This design was run with a modified .lib file in place of the original IHP SG13G2 PDK's. Gate delays, capacitances and power were changed (see the excerpt below), so these are not the results of the original IHP SG13G2. The PDK's .lef, .gds and wire RC files are unchanged.

## src/rtl/bic_tx_scheduler.sv

```systemverilog
// Purpose: shares one bicTransmit serializer between source A (keyboard) and
//   source B (protocol/echo) with round-robin grants, inter-frame gap and a
//   no-completion timeout; counts completed frames.
// Latency: req -> ack/transEn 1 cycle; charSent -> transEn low 1 cycle.
// Backpressure: a requester holds req until its ack; requests wait while busy.
// Ports:
//   srClock, rst          clock (rising edge), async active-low reset
//   req_x, data_x, ack_x  per-source request, character, one-cycle grant
//   tx_char, transEn      character and enable driven to bicTransmit
//   charSent              frame-complete from bicTransmit (SEND only)
//   busy, timeout_err     not-idle status, one-cycle abandoned-frame pulse
//   sent_count            completed frames, wraps 255 -> 0
module bic_tx_scheduler #(
  parameter int DATA_W         = 8,
  parameter int GAP_CYCLES     = 4,
  parameter int TIMEOUT_CYCLES = 64
) (
  input  logic              srClock,
  input  logic              rst,
  input  logic              req_a,
  input  logic [DATA_W-1:0] data_a,
  output logic              ack_a,
  input  logic              req_b,
  input  logic [DATA_W-1:0] data_b,
  output logic              ack_b,
  output logic [DATA_W-1:0] tx_char,
  output logic              transEn,
  input  logic              charSent,
  output logic              busy,
  output logic              timeout_err,
  output logic [7:0]        sent_count
);

  // One counter serves as the SEND timer and the GAP counter.
  localparam int CNT_MAX = (TIMEOUT_CYCLES > GAP_CYCLES) ? TIMEOUT_CYCLES : GAP_CYCLES;
  localparam int CNT_W   = $clog2(CNT_MAX) + 1;
  localparam logic [CNT_W-1:0] TO_LAST  = CNT_W'(TIMEOUT_CYCLES - 1);
  localparam logic [CNT_W-1:0] GAP_LAST = CNT_W'(GAP_CYCLES - 1);

  typedef enum logic [1:0] {IDLE, SEND, GAP} state_e;

  state_e            state_q, state_d;
  logic [CNT_W-1:0]  cnt_q, cnt_d;
  logic              prio_b_q, prio_b_d;   // 1: B wins the next tie
  logic [DATA_W-1:0] tx_char_q, tx_char_d;
  logic              ack_a_q, ack_a_d;
  logic              ack_b_q, ack_b_d;
  logic              tout_q, tout_d;
  logic [7:0]        sent_q, sent_d;
  logic              trans_en_q, trans_en_d;
  logic              busy_q, busy_d;
  logic              grant_b;

  always_comb begin
    state_d   = state_q;
    cnt_d     = cnt_q;
    prio_b_d  = prio_b_q;
    tx_char_d = tx_char_q;
    ack_a_d   = 1'b0;
    ack_b_d   = 1'b0;
    tout_d    = 1'b0;
    sent_d    = sent_q;
    grant_b   = 1'b0;
    case (state_q)
      IDLE: begin
        if (req_a || req_b) begin
          grant_b   = req_b && (!req_a || prio_b_q);
          tx_char_d = grant_b ? data_b : data_a;
          ack_a_d   = !grant_b;
          ack_b_d   = grant_b;
          prio_b_d  = !grant_b;
          cnt_d     = '0;
          state_d   = SEND;
        end
      end
      SEND: begin
        // Completion wins over a timeout expiring in the same cycle.
        if (charSent) begin
          sent_d  = sent_q + 8'd1;
          cnt_d   = '0;
          state_d = GAP;
        end else if (cnt_q == TO_LAST) begin
          tout_d  = 1'b1;
          cnt_d   = '0;
          state_d = GAP;
        end else begin
          cnt_d = cnt_q + CNT_W'(1);
        end
      end
      GAP: begin
        if (cnt_q == GAP_LAST) begin
          cnt_d   = '0;
          state_d = IDLE;
        end else begin
          cnt_d = cnt_q + CNT_W'(1);
        end
      end
      default: begin
        cnt_d   = '0;
        state_d = IDLE;
      end
    endcase
    // Outputs are registered from the next state so they line up with it.
    trans_en_d = (state_d == SEND);
    busy_d     = (state_d != IDLE);
  end

  always_ff @(posedge srClock or negedge rst) begin
    if (!rst) begin
      state_q    <= IDLE;
      cnt_q      <= '0;
      prio_b_q   <= 1'b0;
      tx_char_q  <= '0;
      ack_a_q    <= 1'b0;
      ack_b_q    <= 1'b0;
      tout_q     <= 1'b0;
      sent_q     <= 8'd0;
      trans_en_q <= 1'b0;
      busy_q     <= 1'b0;
    end else begin
      state_q    <= state_d;
      cnt_q      <= cnt_d;
      prio_b_q   <= prio_b_d;
      tx_char_q  <= tx_char_d;
      ack_a_q    <= ack_a_d;
      ack_b_q    <= ack_b_d;
      tout_q     <= tout_d;
      sent_q     <= sent_d;
      trans_en_q <= trans_en_d;
      busy_q     <= busy_d;
    end
  end

  assign ack_a       = ack_a_q;
  assign ack_b       = ack_b_q;
  assign tx_char     = tx_char_q;
  assign transEn     = trans_en_q;
  assign busy        = busy_q;
  assign timeout_err = tout_q;
  assign sent_count  = sent_q;

endmodule

```

## config.mk

```make
export PLATFORM = ihp-sg13g2
export DESIGN_NAME = bic_tx_scheduler
export DESIGN_NICKNAME = d
export VERILOG_FILES = /design/src/rtl/bic_tx_scheduler.sv
export SDC_FILE = /design/constraint.sdc
export NUM_CORES = 1
export LEC_CHECK = 0
export BUFFER_PORTS_ARGS = -buffer_cell sg13g2_buf_2
export CAP_MARGIN = 10
export CORE_MARGIN = 25
export CORE_UTILIZATION = 56
export CTS_BUF_LIST = sg13g2_buf_8 sg13g2_buf_16
export DETAILED_ROUTE_END_ITERATION = 7
export GPL_TIMING_DRIVEN = 0
export HOLD_SLACK_MARGIN = 0.08
export LIB_FILES = /design/modified/sg13g2_stdcell_typ_1p20V_25C.lib
export PLACE_DENSITY_LB_ADDON = 0.08
export SLEW_MARGIN = 20
export SYNTH_ARGS = -nofsm -noshare
export SYNTH_HDL_FRONTEND = slang
export SYNTH_SLANG_ARGS = --single-unit
export TNS_END_PERCENT = 30
```

## constraint.sdc

```tcl
create_clock -name srClock -period 1.9 [get_ports srClock]
set_input_delay 0.095 -clock srClock [delete_from_list [all_inputs] [get_ports srClock]]
set_output_delay 0.095 -clock srClock [all_outputs]
set_load 0.01 [all_outputs]
```

## ihp-sg13g2_excerpts/config.mk

```make
# Some lines of ihp-sg13g2/config.mk
# A value set with ?= is a default, which the design's own settings replace.
export DONT_USE_CELLS += \
sg13g2_lgcp_1 \
sg13g2_sighold \
sg13g2_slgcp_1 \
sg13g2_dfrbp_2
export MIN_ROUTING_LAYER    ?= Metal2
export MAX_ROUTING_LAYER    ?= Metal5
```

## ihp-sg13g2_excerpts/tech.lef

```lef
# Some lines of ihp-sg13g2/lef/sg13g2_tech.lef
LAYER Metal2
  TYPE ROUTING ;
  DIRECTION VERTICAL ;
  PITCH 0.48 ;
  WIDTH 0.20 ;
END Metal2
LAYER Metal3
  TYPE ROUTING ;
  DIRECTION HORIZONTAL ;
  PITCH 0.42 ;
  WIDTH 0.20 ;
END Metal3
LAYER Metal4
  TYPE ROUTING ;
  DIRECTION VERTICAL ;
  PITCH 0.48 ;
  WIDTH 0.20 ;
END Metal4
LAYER Metal5
  TYPE ROUTING ;
  DIRECTION HORIZONTAL ;
  PITCH 0.42 ;
  WIDTH 0.20 ;
END Metal5
# Some lines of ihp-sg13g2/lef/sg13g2_stdcell.lef
SITE CoreSite
  CLASS CORE ;
  SIZE 0.48 BY 3.78 ;
END CoreSite
```

## ihp-sg13g2_excerpts/setRC.tcl

```tcl
# Some lines of ihp-sg13g2/setRC.tcl
# kohm/um and pF/um, for estimates until the routed wires are extracted.
set_layer_rc -layer Metal2 -resistance 2.53519E-03 -capacitance 1.69121E-04
set_layer_rc -layer Metal3 -resistance 1.54329E-03 -capacitance 1.82832E-04
set_layer_rc -layer Metal4 -resistance 6.31424E-04 -capacitance 1.66454E-04
set_layer_rc -layer Metal5 -resistance 6.84051E-04 -capacitance 8.57431E-05
set_wire_rc -signal -resistance 2.07259E-03 -capacitance 1.73072E-04
set_wire_rc -clock -resistance 2.48603E-03 -capacitance 1.44812E-04
```

## ihp-sg13g2_excerpts/modified/cells.lib

```liberty
/* Modified .lib (not the original IHP SG13G2 values) */
/* Excerpt of the modified library that the flow read. It holds, for a selection of cell families,
   the type with the most instances after synthesis (run 1). It also covers part of the worst setup
   path after synthesis (run 1). Delay tables are given for some arcs of that path, cut to the rows
   and columns near its slews and loads. Of an arc's conditions, only those that set its delay on
   the path are kept. The other tables are samples, cut to their first index points. Everything else
   is left out. */
/* /design/modified/sg13g2_stdcell_typ_1p20V_25C.lib (modified) */
library (sg13g2_stdcell_typ_1p20V_25C) {
  delay_model : table_lookup;
  capacitive_load_unit (1,pf);
  leakage_power_unit : "1pW";
  time_unit : "1ns";
  voltage_unit : "1V";
  nom_voltage : 1.2;
  power_lut_template (POWER_7x7ds1) {
    variable_1 : input_transition_time;
    variable_2 : total_output_net_capacitance;
  }
  lu_table_template (TIMING_DELAY_7x7ds1) {
    variable_1 : input_net_transition;
    variable_2 : total_output_net_capacitance;
  }
  power_lut_template (passive_POWER_7x1ds1) {
    variable_1 : input_transition_time;
  }
  cell (sg13g2_a21o_1) {
    area : 12.7008;
    cell_leakage_power : 277.018;
    pin (X) {
      direction : "output";
      function : "((A1*A2)+B1)";
      max_capacitance : 0.3;
      timing () {
        related_pin : "A1";
        timing_sense : positive_unate;
        timing_type : combinational;
        cell_rise (TIMING_DELAY_7x7ds1) {
          index_1 ("0.0186, 0.0966");
          index_2 ("0.001, 0.0234");
          values ( \
            "0.077538, 0.145402", \
            "0.111977, 0.179961" \
          );
        }
      }
    }
    pin (A1) {
      direction : "input";
      capacitance : 0.00296216;
      rise_capacitance : 0.00295388;
      fall_capacitance : 0.00297046;
    }
    pin (A2) {
      direction : "input";
      capacitance : 0.00306;
      rise_capacitance : 0.00310802;
      fall_capacitance : 0.00301198;
    }
    pin (B1) {
      direction : "input";
      capacitance : 0.00286848;
      rise_capacitance : 0.0029386;
      fall_capacitance : 0.00279837;
    }
  }
  cell (sg13g2_and3_1) {
    area : 12.7008;
    cell_leakage_power : 167.195;
    pin (X) {
      direction : "output";
      function : "(A*B*C)";
      max_capacitance : 0.3;
      timing () {
        related_pin : "A";
        timing_sense : positive_unate;
        timing_type : combinational;
        cell_rise (TIMING_DELAY_7x7ds1) {
          index_1 ("0.0186, 0.0966");
          index_2 ("0.001, 0.0234");
          values ( \
            "0.0961934, 0.177094", \
            "0.130219, 0.211665" \
          );
        }
      }
    }
    pin (A) {
      direction : "input";
      capacitance : 0.00284001;
      rise_capacitance : 0.00283203;
      fall_capacitance : 0.00284797;
    }
    pin (B) {
      direction : "input";
      capacitance : 0.00281614;
      rise_capacitance : 0.00286331;
      fall_capacitance : 0.00276896;
    }
    pin (C) {
      direction : "input";
      capacitance : 0.00282518;
      rise_capacitance : 0.0028858;
      fall_capacitance : 0.00276455;
    }
  }
  cell (sg13g2_buf_2) {
    area : 9.072;
    pin (X) {
      direction : "output";
      function : "A";
      max_capacitance : 0.6;
      timing () {
        related_pin : "A";
        timing_sense : positive_unate;
        timing_type : combinational;
        cell_rise (TIMING_DELAY_7x7ds1) {
          index_1 ("0.0186, 0.0966");
          index_2 ("0.001, 0.0468");
          values ( \
            "0.0712067, 0.160277", \
            "0.118756, 0.209198" \
          );
        }
      }
    }
    pin (A) {
      direction : "input";
      capacitance : 0.00240972;
      rise_capacitance : 0.00244996;
      fall_capacitance : 0.00236948;
    }
  }
  cell (sg13g2_buf_8) {
    area : 23.5872;
    cell_leakage_power : 1122.16;
    pin (X) {
      direction : "output";
      function : "A";
      max_capacitance : 2.4;
    }
    pin (A) {
      direction : "input";
      capacitance : 0.00788052;
      rise_capacitance : 0.00801214;
      fall_capacitance : 0.0077489;
    }
  }
  cell (sg13g2_dfrbpq_1) {
    area : 48.9888;
    cell_leakage_power : 479.885;
    pin (Q) {
      direction : "output";
      function : "IQ";
      max_capacitance : 0.3;
      timing () {
        related_pin : "CLK";
        timing_sense : non_unate;
        timing_type : rising_edge;
        cell_fall (TIMING_DELAY_7x7ds1) {
          index_1 ("0.0186, 0.0966, 0.174");
          index_2 ("0.0234, 0.039");
          values ( \
            "0.169386, 0.197422", \
            "0.199951, 0.228098", \
            "0.220407, 0.248523" \
          );
        }
      }
    }
    pin (CLK) {
      direction : "input";
      capacitance : 0.00307434;
      rise_capacitance : 0.00329598;
      fall_capacitance : 0.00281577;
      internal_power () {
        rise_power (passive_POWER_7x1ds1) {
          index_1 ("0.0186, 0.0966, 0.174");
          values ( \
            "0.015576, 0.0150313, 0.0150685" \
          );
        }
      }
    }
    pin (D) {
      direction : "input";
      capacitance : 0.00157578;
      rise_capacitance : 0.00156458;
      fall_capacitance : 0.00158699;
    }
    pin (RESET_B) {
      direction : "input";
      capacitance : 0.00564619;
      rise_capacitance : 0.00565721;
      fall_capacitance : 0.005637;
    }
    ff (IQ,IQN) {
      clear : "RESET_B'";
      clocked_on : "CLK";
      next_state : "D";
    }
  }
  cell (sg13g2_inv_1) {
    area : 5.4432;
    cell_leakage_power : 85.6844;
    pin (Y) {
      direction : "output";
      function : "!(A)";
      max_capacitance : 0.3;
      timing () {
        related_pin : "A";
        timing_sense : negative_unate;
        timing_type : combinational;
        cell_rise (TIMING_DELAY_7x7ds1) {
          index_1 ("0.0186, 0.0966, 0.174");
          index_2 ("0.001, 0.0234");
          values ( \
            "0.0164518, 0.0679175", \
            "0.0318667, 0.101903", \
            "0.0395674, 0.128824" \
          );
        }
      }
    }
    pin (A) {
      direction : "input";
      capacitance : 0.00223661;
      rise_capacitance : 0.00227698;
      fall_capacitance : 0.00219625;
    }
  }
  cell (sg13g2_mux2_1) {
    area : 18.144;
    cell_leakage_power : 337.484;
    pin (X) {
      direction : "output";
      function : "(!S*A0)+(S*A1)";
      max_capacitance : 0.3;
      timing () {
        related_pin : "S";
        timing_sense : negative_unate;
        timing_type : combinational;
        when : "(A0 * !A1)";
        cell_fall (TIMING_DELAY_7x7ds1) {
          index_1 ("0.0966, 0.174, 0.3294");
          index_2 ("0.001, 0.0234, 0.039");
          values ( \
            "0.247668, 0.342716, 0.394914", \
            "0.278303, 0.37318, 0.425593", \
            "0.322246, 0.417259, 0.469528" \
          );
        }
      }
      internal_power () {
        related_pin : "S";
        rise_power (POWER_7x7ds1) {
          index_1 ("0.0186, 0.0966, 0.174");
          index_2 ("0.001, 0.0234, 0.039");
          values ( \
            "0.00989368, 0.0103085, 0.0103385", \
            "0.00979412, 0.0101879, 0.0102516", \
            "0.00976011, 0.0100768, 0.0101439" \
          );
        }
      }
    }
    pin (A0) {
      direction : "input";
      capacitance : 0.00247469;
      rise_capacitance : 0.00251248;
      fall_capacitance : 0.00243689;
    }
    pin (A1) {
      direction : "input";
      capacitance : 0.0025673;
      rise_capacitance : 0.00260494;
      fall_capacitance : 0.00252966;
    }
    pin (S) {
      direction : "input";
      capacitance : 0.00449478;
      rise_capacitance : 0.00453597;
      fall_capacitance : 0.00445359;
    }
  }
  cell (sg13g2_nand2_1) {
    area : 7.2576;
    cell_leakage_power : 83.683;
    pin (Y) {
      direction : "output";
      function : "!(A*B)";
      max_capacitance : 0.3;
      timing () {
        related_pin : "A";
        timing_sense : negative_unate;
        timing_type : combinational;
        cell_rise (TIMING_DELAY_7x7ds1) {
          index_1 ("0.0186, 0.0966");
          index_2 ("0.001, 0.0234");
          values ( \
            "0.0186288, 0.0712254", \
            "0.0358386, 0.106201" \
          );
        }
      }
    }
    pin (A) {
      direction : "input";
      capacitance : 0.00265506;
      rise_capacitance : 0.00269343;
      fall_capacitance : 0.00261668;
    }
    pin (B) {
      direction : "input";
      capacitance : 0.00273987;
      rise_capacitance : 0.00284835;
      fall_capacitance : 0.00263138;
    }
  }
  cell (sg13g2_nor2_1) {
    area : 7.2576;
    cell_leakage_power : 122.727;
    pin (Y) {
      direction : "output";
      function : "!(A+B)";
      max_capacitance : 0.3;
      timing () {
        related_pin : "A";
        timing_sense : negative_unate;
        timing_type : combinational;
        cell_rise (TIMING_DELAY_7x7ds1) {
          index_1 ("0.0186, 0.0966");
          index_2 ("0.001, 0.0234, 0.039");
          values ( \
            "0.0419479, 0.172917, 0.262696", \
            "0.0656106, 0.20404, 0.294121" \
          );
        }
      }
    }
    pin (A) {
      direction : "input";
      capacitance : 0.00231092;
      rise_capacitance : 0.00228926;
      fall_capacitance : 0.00233258;
    }
    pin (B) {
      direction : "input";
      capacitance : 0.00221849;
      rise_capacitance : 0.00227451;
      fall_capacitance : 0.00216246;
    }
  }
  cell (sg13g2_nor2b_1) {
    area : 9.072;
    pin (Y) {
      direction : "output";
      function : "!(A+!B_N)";
      max_capacitance : 0.3;
      timing () {
        related_pin : "B_N";
        timing_sense : positive_unate;
        timing_type : combinational;
        cell_rise (TIMING_DELAY_7x7ds1) {
          index_1 ("0.0186, 0.0966");
          index_2 ("0.001, 0.0234, 0.039");
          values ( \
            "0.0718906, 0.203199, 0.292994", \
            "0.105429, 0.236985, 0.327056" \
          );
        }
      }
    }
    pin (A) {
      direction : "input";
      capacitance : 0.00222184;
      rise_capacitance : 0.00227801;
      fall_capacitance : 0.00216568;
    }
    pin (B_N) {
      direction : "input";
      capacitance : 0.00172211;
      rise_capacitance : 0.00174506;
      fall_capacitance : 0.00169916;
    }
  }
  cell (sg13g2_o21ai_1) {
    area : 9.072;
    cell_leakage_power : 115.242;
    pin (Y) {
      direction : "output";
      function : "!((A1+A2)*B1)";
      max_capacitance : 0.3;
      timing () {
        related_pin : "A1";
        timing_sense : negative_unate;
        timing_type : combinational;
        cell_rise (TIMING_DELAY_7x7ds1) {
          index_1 ("0.0186, 0.0966");
          index_2 ("0.001, 0.0234, 0.039");
          values ( \
            "0.0614942, 0.205737, 0.304505", \
            "0.0877204, 0.235549, 0.334578" \
          );
        }
      }
    }
    pin (A1) {
      direction : "input";
      capacitance : 0.00337155;
      rise_capacitance : 0.00346418;
      fall_capacitance : 0.00327892;
    }
    pin (A2) {
      direction : "input";
      capacitance : 0.0033406;
      rise_capacitance : 0.00352754;
      fall_capacitance : 0.00315366;
    }
    pin (B1) {
      direction : "input";
      capacitance : 0.00320963;
      rise_capacitance : 0.00329962;
      fall_capacitance : 0.00311964;
    }
  }
  cell (sg13g2_or2_1) {
    area : 9.072;
    cell_leakage_power : 147.066;
    pin (X) {
      direction : "output";
      function : "(A+B)";
      max_capacitance : 0.3;
      timing () {
        related_pin : "A";
        timing_sense : positive_unate;
        timing_type : combinational;
        cell_rise (TIMING_DELAY_7x7ds1) {
          index_1 ("0.0186, 0.0966");
          index_2 ("0.001, 0.0234, 0.039");
          values ( \
            "0.0479117, 0.10399, 0.140908", \
            "0.0795008, 0.136024, 0.172987" \
          );
        }
      }
    }
    pin (A) {
      direction : "input";
      capacitance : 0.00246875;
      rise_capacitance : 0.0024593;
      fall_capacitance : 0.00247819;
    }
    pin (B) {
      direction : "input";
      capacitance : 0.00229712;
      rise_capacitance : 0.00234896;
      fall_capacitance : 0.00224527;
    }
  }
  cell (sg13g2_xnor2_1) {
    area : 14.5152;
    cell_leakage_power : 196.715;
    pin (Y) {
      direction : "output";
      function : "!(A^B)";
      max_capacitance : 0.3;
      timing () {
        related_pin : "A";
        timing_sense : non_unate;
        timing_type : combinational;
        cell_rise (TIMING_DELAY_7x7ds1) {
          index_1 ("0.0186, 0.0966");
          index_2 ("0.001, 0.0234");
          values ( \
            "0.0799623, 0.27403", \
            "0.120449, 0.321317" \
          );
        }
      }
      internal_power () {
        related_pin : "B";
        rise_power (POWER_7x7ds1) {
          index_1 ("0.0186, 0.0966");
          index_2 ("0.001, 0.0234, 0.039");
          values ( \
            "0.00898877, 0.00895141, 0.00874748", \
            "0.00860774, 0.00878589, 0.0087426" \
          );
        }
      }
    }
    pin (A) {
      direction : "input";
      capacitance : 0.0062964;
      rise_capacitance : 0.00633358;
      fall_capacitance : 0.00625923;
    }
    pin (B) {
      direction : "input";
      capacitance : 0.00569891;
      rise_capacitance : 0.00572276;
      fall_capacitance : 0.00567505;
    }
  }
}
```

The following results are with the modified .lib, not the original.
# ---- The excerpt's cells in the synthesized netlist (run 1)
# cell n total_area_um2
set synth_cells_by_type {}
lappend synth_cells_by_type {dfrbpq_1 30 1469.7}
lappend synth_cells_by_type {mux2_1 17 308.4}
lappend synth_cells_by_type {nand2_1 11 79.8}
lappend synth_cells_by_type {o21ai_1 9 81.6}
lappend synth_cells_by_type {nor2_1 8 58.1}
lappend synth_cells_by_type {xnor2_1 6 87.1}
lappend synth_cells_by_type {inv_1 5 27.2}
lappend synth_cells_by_type {a21o_1 3 38.1}
lappend synth_cells_by_type {nor2b_1 3 27.2}
lappend synth_cells_by_type {buf_8 1 23.6}
lappend synth_cells_by_type {and3_1 1 12.7}
lappend synth_cells_by_type {buf_2 1 9.1}
lappend synth_cells_by_type {or2_1 1 9.1}
lappend synth_cells_by_type {{other types (14)} 27 313.9}
lappend synth_cells_by_type {{all cells} 123 2545.6}

# ---- Worst setup path after synthesis (run 1), arc by arc
# OpenSTA, ideal clock, no wires.
dict set report synth_path_start {
  kind {flip-flop to flip-flop}
  launch_clk_at_ns 0.0000
}
# cell pins edge_in_out input_slew_ns output_load_pF cell_delay_ns
set synth_arcs {}
lappend synth_arcs {dfrbpq_1 {CLK -> Q} {rise -> fall} 0.0000 0.0259 0.1665}
lappend synth_arcs {nor2_1 {A -> Y} {fall -> rise} 0.0697 0.0046 0.0795}
lappend synth_arcs {nor2b_1 {B_N -> Y} {rise -> rise} 0.0616 0.0024 0.0989}
lappend synth_arcs {buf_2 {A -> X} {rise -> rise} 0.0399 0.0391 0.1587}
lappend synth_arcs {mux2_1 {S -> X} {rise -> fall} 0.1136 0.0016 0.2569}
dict set report synth_capture {
  arrival_ns 0.7605
  required_time_ns 1.7971
  setup_slack_ns 1.0366
}

The following results are with the modified .lib, not the original.
==> results.ini, run 1 <==
[cells_and_area]
antenna_cells=0
finalInstanceArea_sq_um=3200
nets=204
fin_cells=183
synthToLayoutAreaGrowth_pct=25.7
drive_gt1_frac=0.311

[timing]
finalMaxSlewViolations=0
fanout_violations=0
hold_viol_final=0
max_slew_margin=0.875
max_freq_mhz=818
worst_pin_slew_ns=0.313
period_needed_ns=1.22
setup_viol=0
skew_ns=0.00300
tns_ns=0
worst_slack_ns=0.678
grt_setup_unrepaired=no
fin_hold_ws_ns=0.113
min_period_over_period=0.643

[die]
start_util=0.594
n_tap_cell=0
rows=17
die_h_um=117
die_w_um=117
die_area_sq_um=13800
core_sq_um=4290
pin_count=42

[global_route]
grt_pass1_wl_um=7610
antenna_found_initial=0
grt_use_total=0.0504
grt_pass1_vias=1175
overflow=0
grt_max_degree=9

[clocking]
cts.sinks=30
numCtsBuffers=9
cts_hold_buf=0
cts-root-buf=buf_8
h-tree-depth=3
cts_buffer_depth=2
clk_pin_slew_worst_paths_ns=0.03
clk-insertion-delay-late_ns=0.21
cts.repair.resized=0
cts_tree=done
cts_setup_buffers=0

[worst_setup_path]
cp_top_family=multiplexers
critPathMaxFanout=8
path_common_cell=mux2_1
criticalPathCategory=reg -> reg
cp_data_required_time_ns=2.01
cpPeakStageDelay_ns=0.33
crit_slowest_cell=mux2_1
worst-path-buf-inv=2
end_kind=register
cp.arrival_ns=1.33
cp_cell_sequence=o21ai_1 > buf_8 > buf_1 > mux2_1 > mux2_1
start_kind=register

[placed_design]
place.gp.congestion=0.548
placed_area_sq_um=2980
hpwl_um=3750
dp_cells=172
numPortBuffers=41
pre_cts_slack_ns=0.600

[routing]
viasPerCell=5.90
postRouteAntennaNets=0
routed-via-count=1079
drt_wl_total_um=4710
drc=0
wl_per_cell_um=25.7
drt_pass1_iterations=4
dr.first_iter.drc_count=117

[pwr]
leakage_nw=118
power_density_nw_per_um2=938
ir_drop_mv=13.1

[min_path]
hold_class=in -> reg

[synthesis]
synth_cells=123
syn-num-nets=144
ys_types=27
ys_seq_area_frac=0.577
ys_ff_latch=30
synth_area_sq_um=2550
syn_avg_cell_area_sq_um=20.7
ys_warn_count=1

[run_status]
outcome=completed

[flow_run]
drv_cap=0

where the power goes:
part	total (mW)	switching, mW	internal, mW
Combinational	0.610	0.242	0.368
Sequential	1.71	0.0942	1.61
Clock	0.684	0.172	0.512
Total	3.00	0.509	2.49
registers in the layout, summed over array words and instances (netlist names):
| name | cells |
|---|---|
| ack_b | 1 |
| ack_a | 1 |
| cnt_q | 7 |
| tx_char | 8 |
| timeout_err | 1 |
| transEn | 1 |
| sent_count | 8 |
| busy | 1 |
| state_q | 1 |
| prio_b_q | 1 |
worst paths after layout:
kind,startpoint,endpoint,slack [ns],depth (start not counted)
max,prio_b_q,tx_char[6],0.68,5
min,charSent,state_q[1],0.11,3
max reg2reg,prio_b_q,tx_char[6],0.68,5
min reg2reg,cnt_q[5],cnt_q[5],0.26,2
max in group asynchronous,rst,ack_b,0.97,4
min in group asynchronous,rst,tx_char[4],0.20,2
worst register-to-register path, stage delays in order (launching register included):
cell	delay, ns
dfrbpq_1	0.14
o21ai_1	0.11
buf_8	0.13
buf_1	0.23
mux2_1	0.33
mux2_1	0.18
synth_stat cells:
cell      count  area share
a21oi_2       1      0.0057
or2_1         1      0.0036
nor2b_1       3       0.011
nand2b_2      1      0.0057
buf_8         1      0.0093
nand2_1      11       0.031
xor2_1        3       0.017
nand4_1       1      0.0043
buf_2         1      0.0036
nand2b_1      3       0.011
and3_1        1      0.0050
a21oi_1       2      0.0071
a21o_1        3       0.015
and2_1        1      0.0036
a22oi_1       1      0.0043
o21ai_1       9       0.032
inv_1         5       0.011
nand3_1       6       0.021
nor3_1        2      0.0071
nor2_1        8       0.023
xnor2_1       6       0.034
nor4_1        2      0.0086
a221oi_1      1      0.0057
nor2b_2       1      0.0050
nor4_2        2       0.017
mux2_1       17        0.12
dfrbpq_1     30        0.58
placed cells by master (no fill, tap or decap), drive strengths merged:
cell type  Yosys  layout
a221oi         1       1
inv            5       7
xor2           3       3
buf            2      60
nor3           2       2
mux2          17      17
nor4           4       4
and2           1       1
nor2           8       8
nand2         11      11
a22oi          1       1
nand4          1       1
nand2b         4       4
and3           1       1
dfrbpq        30      30
nand3          6       6
a21oi          3       3
a21o           3       3
xnor2          6       6
or2            1       1
nor2b          4       4
o21ai          9       9
per-stage QoR:
stage	util	total power, mW
2_1_floorplan	-	2.06
3_3_place_gp	0.680	2.30
3_5_place_dp	0.694	2.34
4_1_cts	0.746	3.03
5_1_grt	0.746	3.12
6_report	0.746	3.00
cell families (layout without fill, tap and decap cells):
logic type,Yosys count,count (layout),share of synthesized area
compound gates,17,17,0.0698
xor+xnor,9,9,0.0513
simple gates,43,43,0.157
flops,30,30,0.577
mux,17,17,0.121
buf+inv,7,67,0.0235
layout make-up:
class	instances	area, sq um
inverters	5	27.2
multi-input cells	86	1020
repair buffers	49	430
plain buffers	2	32.7
flip-flops and latches	30	1470
clock buffers	9	212
fillers	160	1090
clock inverters	2	10.9
routing by layer:
metal	up-vias	global-route usage	wire, um	part of all wire
Metal1	572	-	-	-
Metal2	488	0.121	2410	0.51
Metal3	19	0.0844	2230	0.47
Metal4	0	0	64	0.014
Metal5	-	0	0	0
No activity file was read; power rests on OpenSTA's default activity.
==> inputs of run 2 (changes only) <==
CORE_UTILIZATION = 52   (was 56)
clock period = 1.2 ns   (was 1.9 ns; I/O delays follow)
The following results are with the modified .lib, not the original.
==> run 2 against run 1 <==
  * First-iteration DRC count down 22%
  * Flip-flop and latch count unchanged
  * Sequential power up 58%
  * Clock-buffer cell count unchanged
  * Sequential share of layout area down 0.28 points
  * Global-route usage up 0.093 points
  * Fmax up 8.6%
  * Register-to-register slack worse by 0.60 ns
  * Largest cell class unchanged
  * Highest routed layer unchanged
==> results.ini, run 2 (synthesis results as in run 1) <==
[clocking]
cts_buffer_depth=2
numCtsBuffers=9
clk-insertion-delay-late_ns=0.21
clk_pin_slew_worst_paths_ns=0.03
cts_tree=done
h-tree-depth=3
cts-root-buf=buf_8
cts.sinks=30

[timing]
skew_ns=0.00313
hold_viol_final=0
worst_pin_slew_ns=0.330
max_slew_margin=0.868
fanout_violations=0
period_needed_ns=1.13
min_period_over_period=0.938
finalMaxSlewViolations=0
max_freq_mhz=889
setup_viol=0
grt_setup_unrepaired=no

[flow_run]
drv_cap=0

[cells_and_area]
most-common-layout-cells=buf_2, dfrbpq_1, mux2_1, nand2_1, buf_8
drive_gt1_frac=0.321
fin_cells=184
fillers=218
nets=205
final_common_cell=buf_2
post-route-util=0.684
synthToLayoutAreaGrowth_pct=26.4
antenna_cells=0

[routing]
dr.first_iter.drc_count=91
drt_wl_total_um=4960
wl_per_cell_um=27.0
viasPerCell=5.78
drc=0
postRouteAntennaNets=0
drt_pass1_iterations=4
routed-via-count=1064

[die]
rows=18
n_tap_cell=0
die_w_um=120
core_sq_um=4700
die_area_sq_um=14400
pin_count=42
die_h_um=120
start_util=0.541

[pwr]
leakage_nw=142
ir_drop_mv=7.43
power_density_nw_per_um2=1490
power.total_mw=4.78

[global_route]
overflow=0
grt_pass1_vias=1149
grt_pass1_wl_um=7630
grt_max_degree=9
grt_use_total=0.0513
antenna_found_initial=0

[run_status]
outcome=completed

[placed_design]
numPortBuffers=41
dp_cells=172
place.gp.congestion=0.560
hpwl_um=3910

[worst_setup_path]
critPathMaxFanout=8
cp.arrival_ns=1.24
end_kind=register
criticalPathCategory=reg -> reg
start_kind=register
cp_data_required_time_ns=1.31

[min_path]
hold_class=in -> reg

[run 2: changes by cell type in the layout (fill, tap and decap cells not counted), sizes merged]
cell         before  now
dlygate4sd3       0    1
[run 2: worst max-delay path: stages (launching register included)]
cell and delay (ns):
dfrbpq_1 0.15, o21ai_1 0.12, buf_8 0.14, buf_2 0.17, mux2_1 0.27, mux2_1 0.18
[run 2: repair_timing]
action                     4_1_cts  5_1_grt
resized for setup                2        0
hold endpoints to repair         1        0
setup buffers                    0        0
hold buffers                     1        0
setup endpoints to repair        7        0
[run 2: power breakdown]
group          switching (mW)  internal [mW]
Sequential              0.150           2.55
Combinational           0.393          0.591
Clock                   0.283          0.810
Total                   0.827           3.95
[run 2: final timing paths]
kind                               end     start  slack, ns  cells after the start
max                         tx_char[0]  prio_b_q       0.07                      5
min                           cnt_q[5]     req_a       0.11                      4
max reg2reg                 tx_char[0]  prio_b_q       0.07                      5
min reg2reg                timeout_err  cnt_q[6]       0.26                      1
max in group asynchronous   tx_char[4]       rst       0.26                      4
min in group asynchronous   tx_char[5]       rst       0.19                      2
[run 2: metrics by stage]
stage / worst slack, ns / area (sq um) / setup TNS, ns / hold WS (ns)
2_1_floorplan: 0.337 / 2550 / 0 / 0.139
3_3_place_gp: 0.267 / 2920 / 0 / 0.248
3_5_place_dp: -0.0940 / 2980 / -0.511 / 0.247
4_1_cts: 0.0477 / 3220 / 0 / 0.103
5_1_grt: 0.000707 / 3220 / 0 / 0.114
6_report: 0.0746 / 3220 / 0 / 0.112
[run 2: layout make-up]
type                    instances  area (sq um)  area share
repair buffers                 50           450       0.140
clock buffers                   9           212      0.0660
plain buffers                   2          32.7      0.0101
multi-input cells              86          1020       0.316
clock inverters                 2          10.9     0.00338
flip-flops and latches         30          1470       0.457
inverters                       5          27.2     0.00846
[run 2: routing by layer]
layer,part of all wire,GRT usage,wire length (um),vias up
Metal5,0,0,0,-
Metal3,0.45,0.0813,2230,19
Metal2,0.54,0.130,2670,475
Metal4,0.011,0,56,0
Metal1,-,-,-,570
==> inputs of run 3 (changes only) <==
SETUP_SLACK_MARGIN = 0.1   (was default)
The following results are with the modified .lib, not the original.
==> run 3 against run 2 <==
  * Combinational power hardly changed
  * Core utilization increased by 0.62 points
  * Clock-buffer cell count unchanged
  * Clock power hardly changed
  * Via count is 2.1% higher
  * Worst setup slack improved by 0.086 ns
  * Critical path type unchanged
  * Critical endpoint unchanged
  * Largest power group unchanged
==> results.ini, run 3 (synthesis results as in run 1) <==
[timing]
grt_setup_unrepaired=yes
hold_viol_final=0
min_period_over_period=0.866
setup_viol=0
max_freq_mhz=962
fanout_violations=0
skew_ns=0.00265
max_slew_margin=0.868
finalMaxSlewViolations=0
tns_ns=0
worst_slack_ns=0.160
period_needed_ns=1.04
worst_pin_slew_ns=0.331

[die]
die_w_um=120
die_area_sq_um=14400
pin_count=42
rows=18
die_h_um=120
start_util=0.541
core_sq_um=4700
n_tap_cell=0

[worst_setup_path]
timing.rr.start=transEn
startpoint=transEn
start_kind=register
reg2reg_depth=5
cp.arrival_ns=1.15
end_kind=register
cp_data_required_time_ns=1.31
criticalPathCategory=reg -> reg
critPathMaxFanout=8

[cells_and_area]
nets=206
most-common-layout-cells=buf_2, dfrbpq_1, mux2_1, nand2_1, buf_8
antenna_cells=0
seq_area_sq_um=1470
synthToLayoutAreaGrowth_pct=27.6
final_common_cell=buf_2
fillers=213
multiInputGateArea_sq_um=1020
finalInstanceArea_sq_um=3250
drive_gt1_frac=0.324

[routing]
drc=0
wl_per_cell_um=26.8
postRouteAntennaNets=0
dr.first_iter.drc_count=95
routed-via-count=1086
drt_pass1_iterations=4
viasPerCell=5.87
drt_wl_total_um=4960

[pwr]
ir_drop_mv=9.53
leakage_nw=142
power_density_nw_per_um2=1480
power.total_mw=4.80

[min_path]
hold_class=in -> reg
worstHoldPathCells=4
hold_start=charSent

[placed_design]
hpwl_um=3910
placed_area_sq_um=2980
place.gp.congestion=0.560
numPortBuffers=41
pre_cts_slack_ns=-0.0940

[global_route]
grt_max_degree=9
antenna_found_initial=0
overflow=0
grt_use_total=0.0511
grt_pass1_wl_um=7580
grt_pass1_vias=1149

[clocking]
h-tree-depth=3
clk-insertion-delay-late_ns=0.21
cts_buffer_depth=2
cts-root-buf=buf_8
numCtsBuffers=9
cts.sinks=30
clk_pin_slew_worst_paths_ns=0.03
cts_tree=done

[run_status]
outcome=completed

[flow_run]
drv_cap=0

## run 3: cell types whose count changed in the layout (fill, tap and decap cells not counted)
cell,previous run,this run
buf_2,44,43
buf_8,10,11
buf_4,0,1
## run 3: area by class of cell
class / count / area share
timing repair buffer: 51 / 0.147
sequential: 30 / 0.453
inverter: 5 / 0.00838
buffer: 2 / 0.0101
multi-input combinational: 86 / 0.313
clock buffer: 9 / 0.0654
clock inverter: 2 / 0.00335
## run 3: power breakdown
part | internal, mW | switching [mW] | total (mW)
logic | 0.617 | 0.389 | 1.01
clock network | 0.810 | 0.283 | 1.09
registers | 2.55 | 0.151 | 2.71
## run 3: path summary, 6_finish.rpt
check	endpoint	slack (ns)
max in group asynchronous	tx_char[4]	0.26
hold reg to reg	timeout_err	0.26
min in group asynchronous	tx_char[5]	0.19
setup reg to reg	tx_char[0]	0.16
hold / removal	timeout_err	0.10
setup / recovery	tx_char[0]	0.16
## run 3: what timing repair did
action	CTS	global route
hold buffers	1	0
setup buffers	1	0
resized for setup	3	3
cloned	0	0
pin swaps	0	1
setup endpoints to repair	8	9
endpoints found under the hold margin	1	0
## run 3: worst max-delay path: stages (launching register included)
cell      delay, ns
dfrbpq_1       0.18
nor2_1         0.10
nor2b_1        0.13
buf_2          0.12
buf_4          0.16
mux2_1         0.25
## run 3: metal layers
| layer | global-route usage | vias to the layer above | share of wire | routed length, um |
|---|---|---|---|---|
| Metal5 | 0 | - | 0 | 0 |
| Metal4 | 0 | 0 | 0.015 | 75 |
| Metal3 | 0.0815 | 25 | 0.45 | 2250 |
| Metal2 | 0.128 | 487 | 0.53 | 2640 |
| Metal1 | - | 574 | - | - |
## run 3: stage by stage
stage                util  cells  hold WS (ns)
global route        0.691    185        0.0996
global placement    0.620    164         0.248
detailed placement  0.633    172         0.247
floorplan               -    123         0.139
CTS                 0.687    185        0.0915
finish              0.691    185         0.101
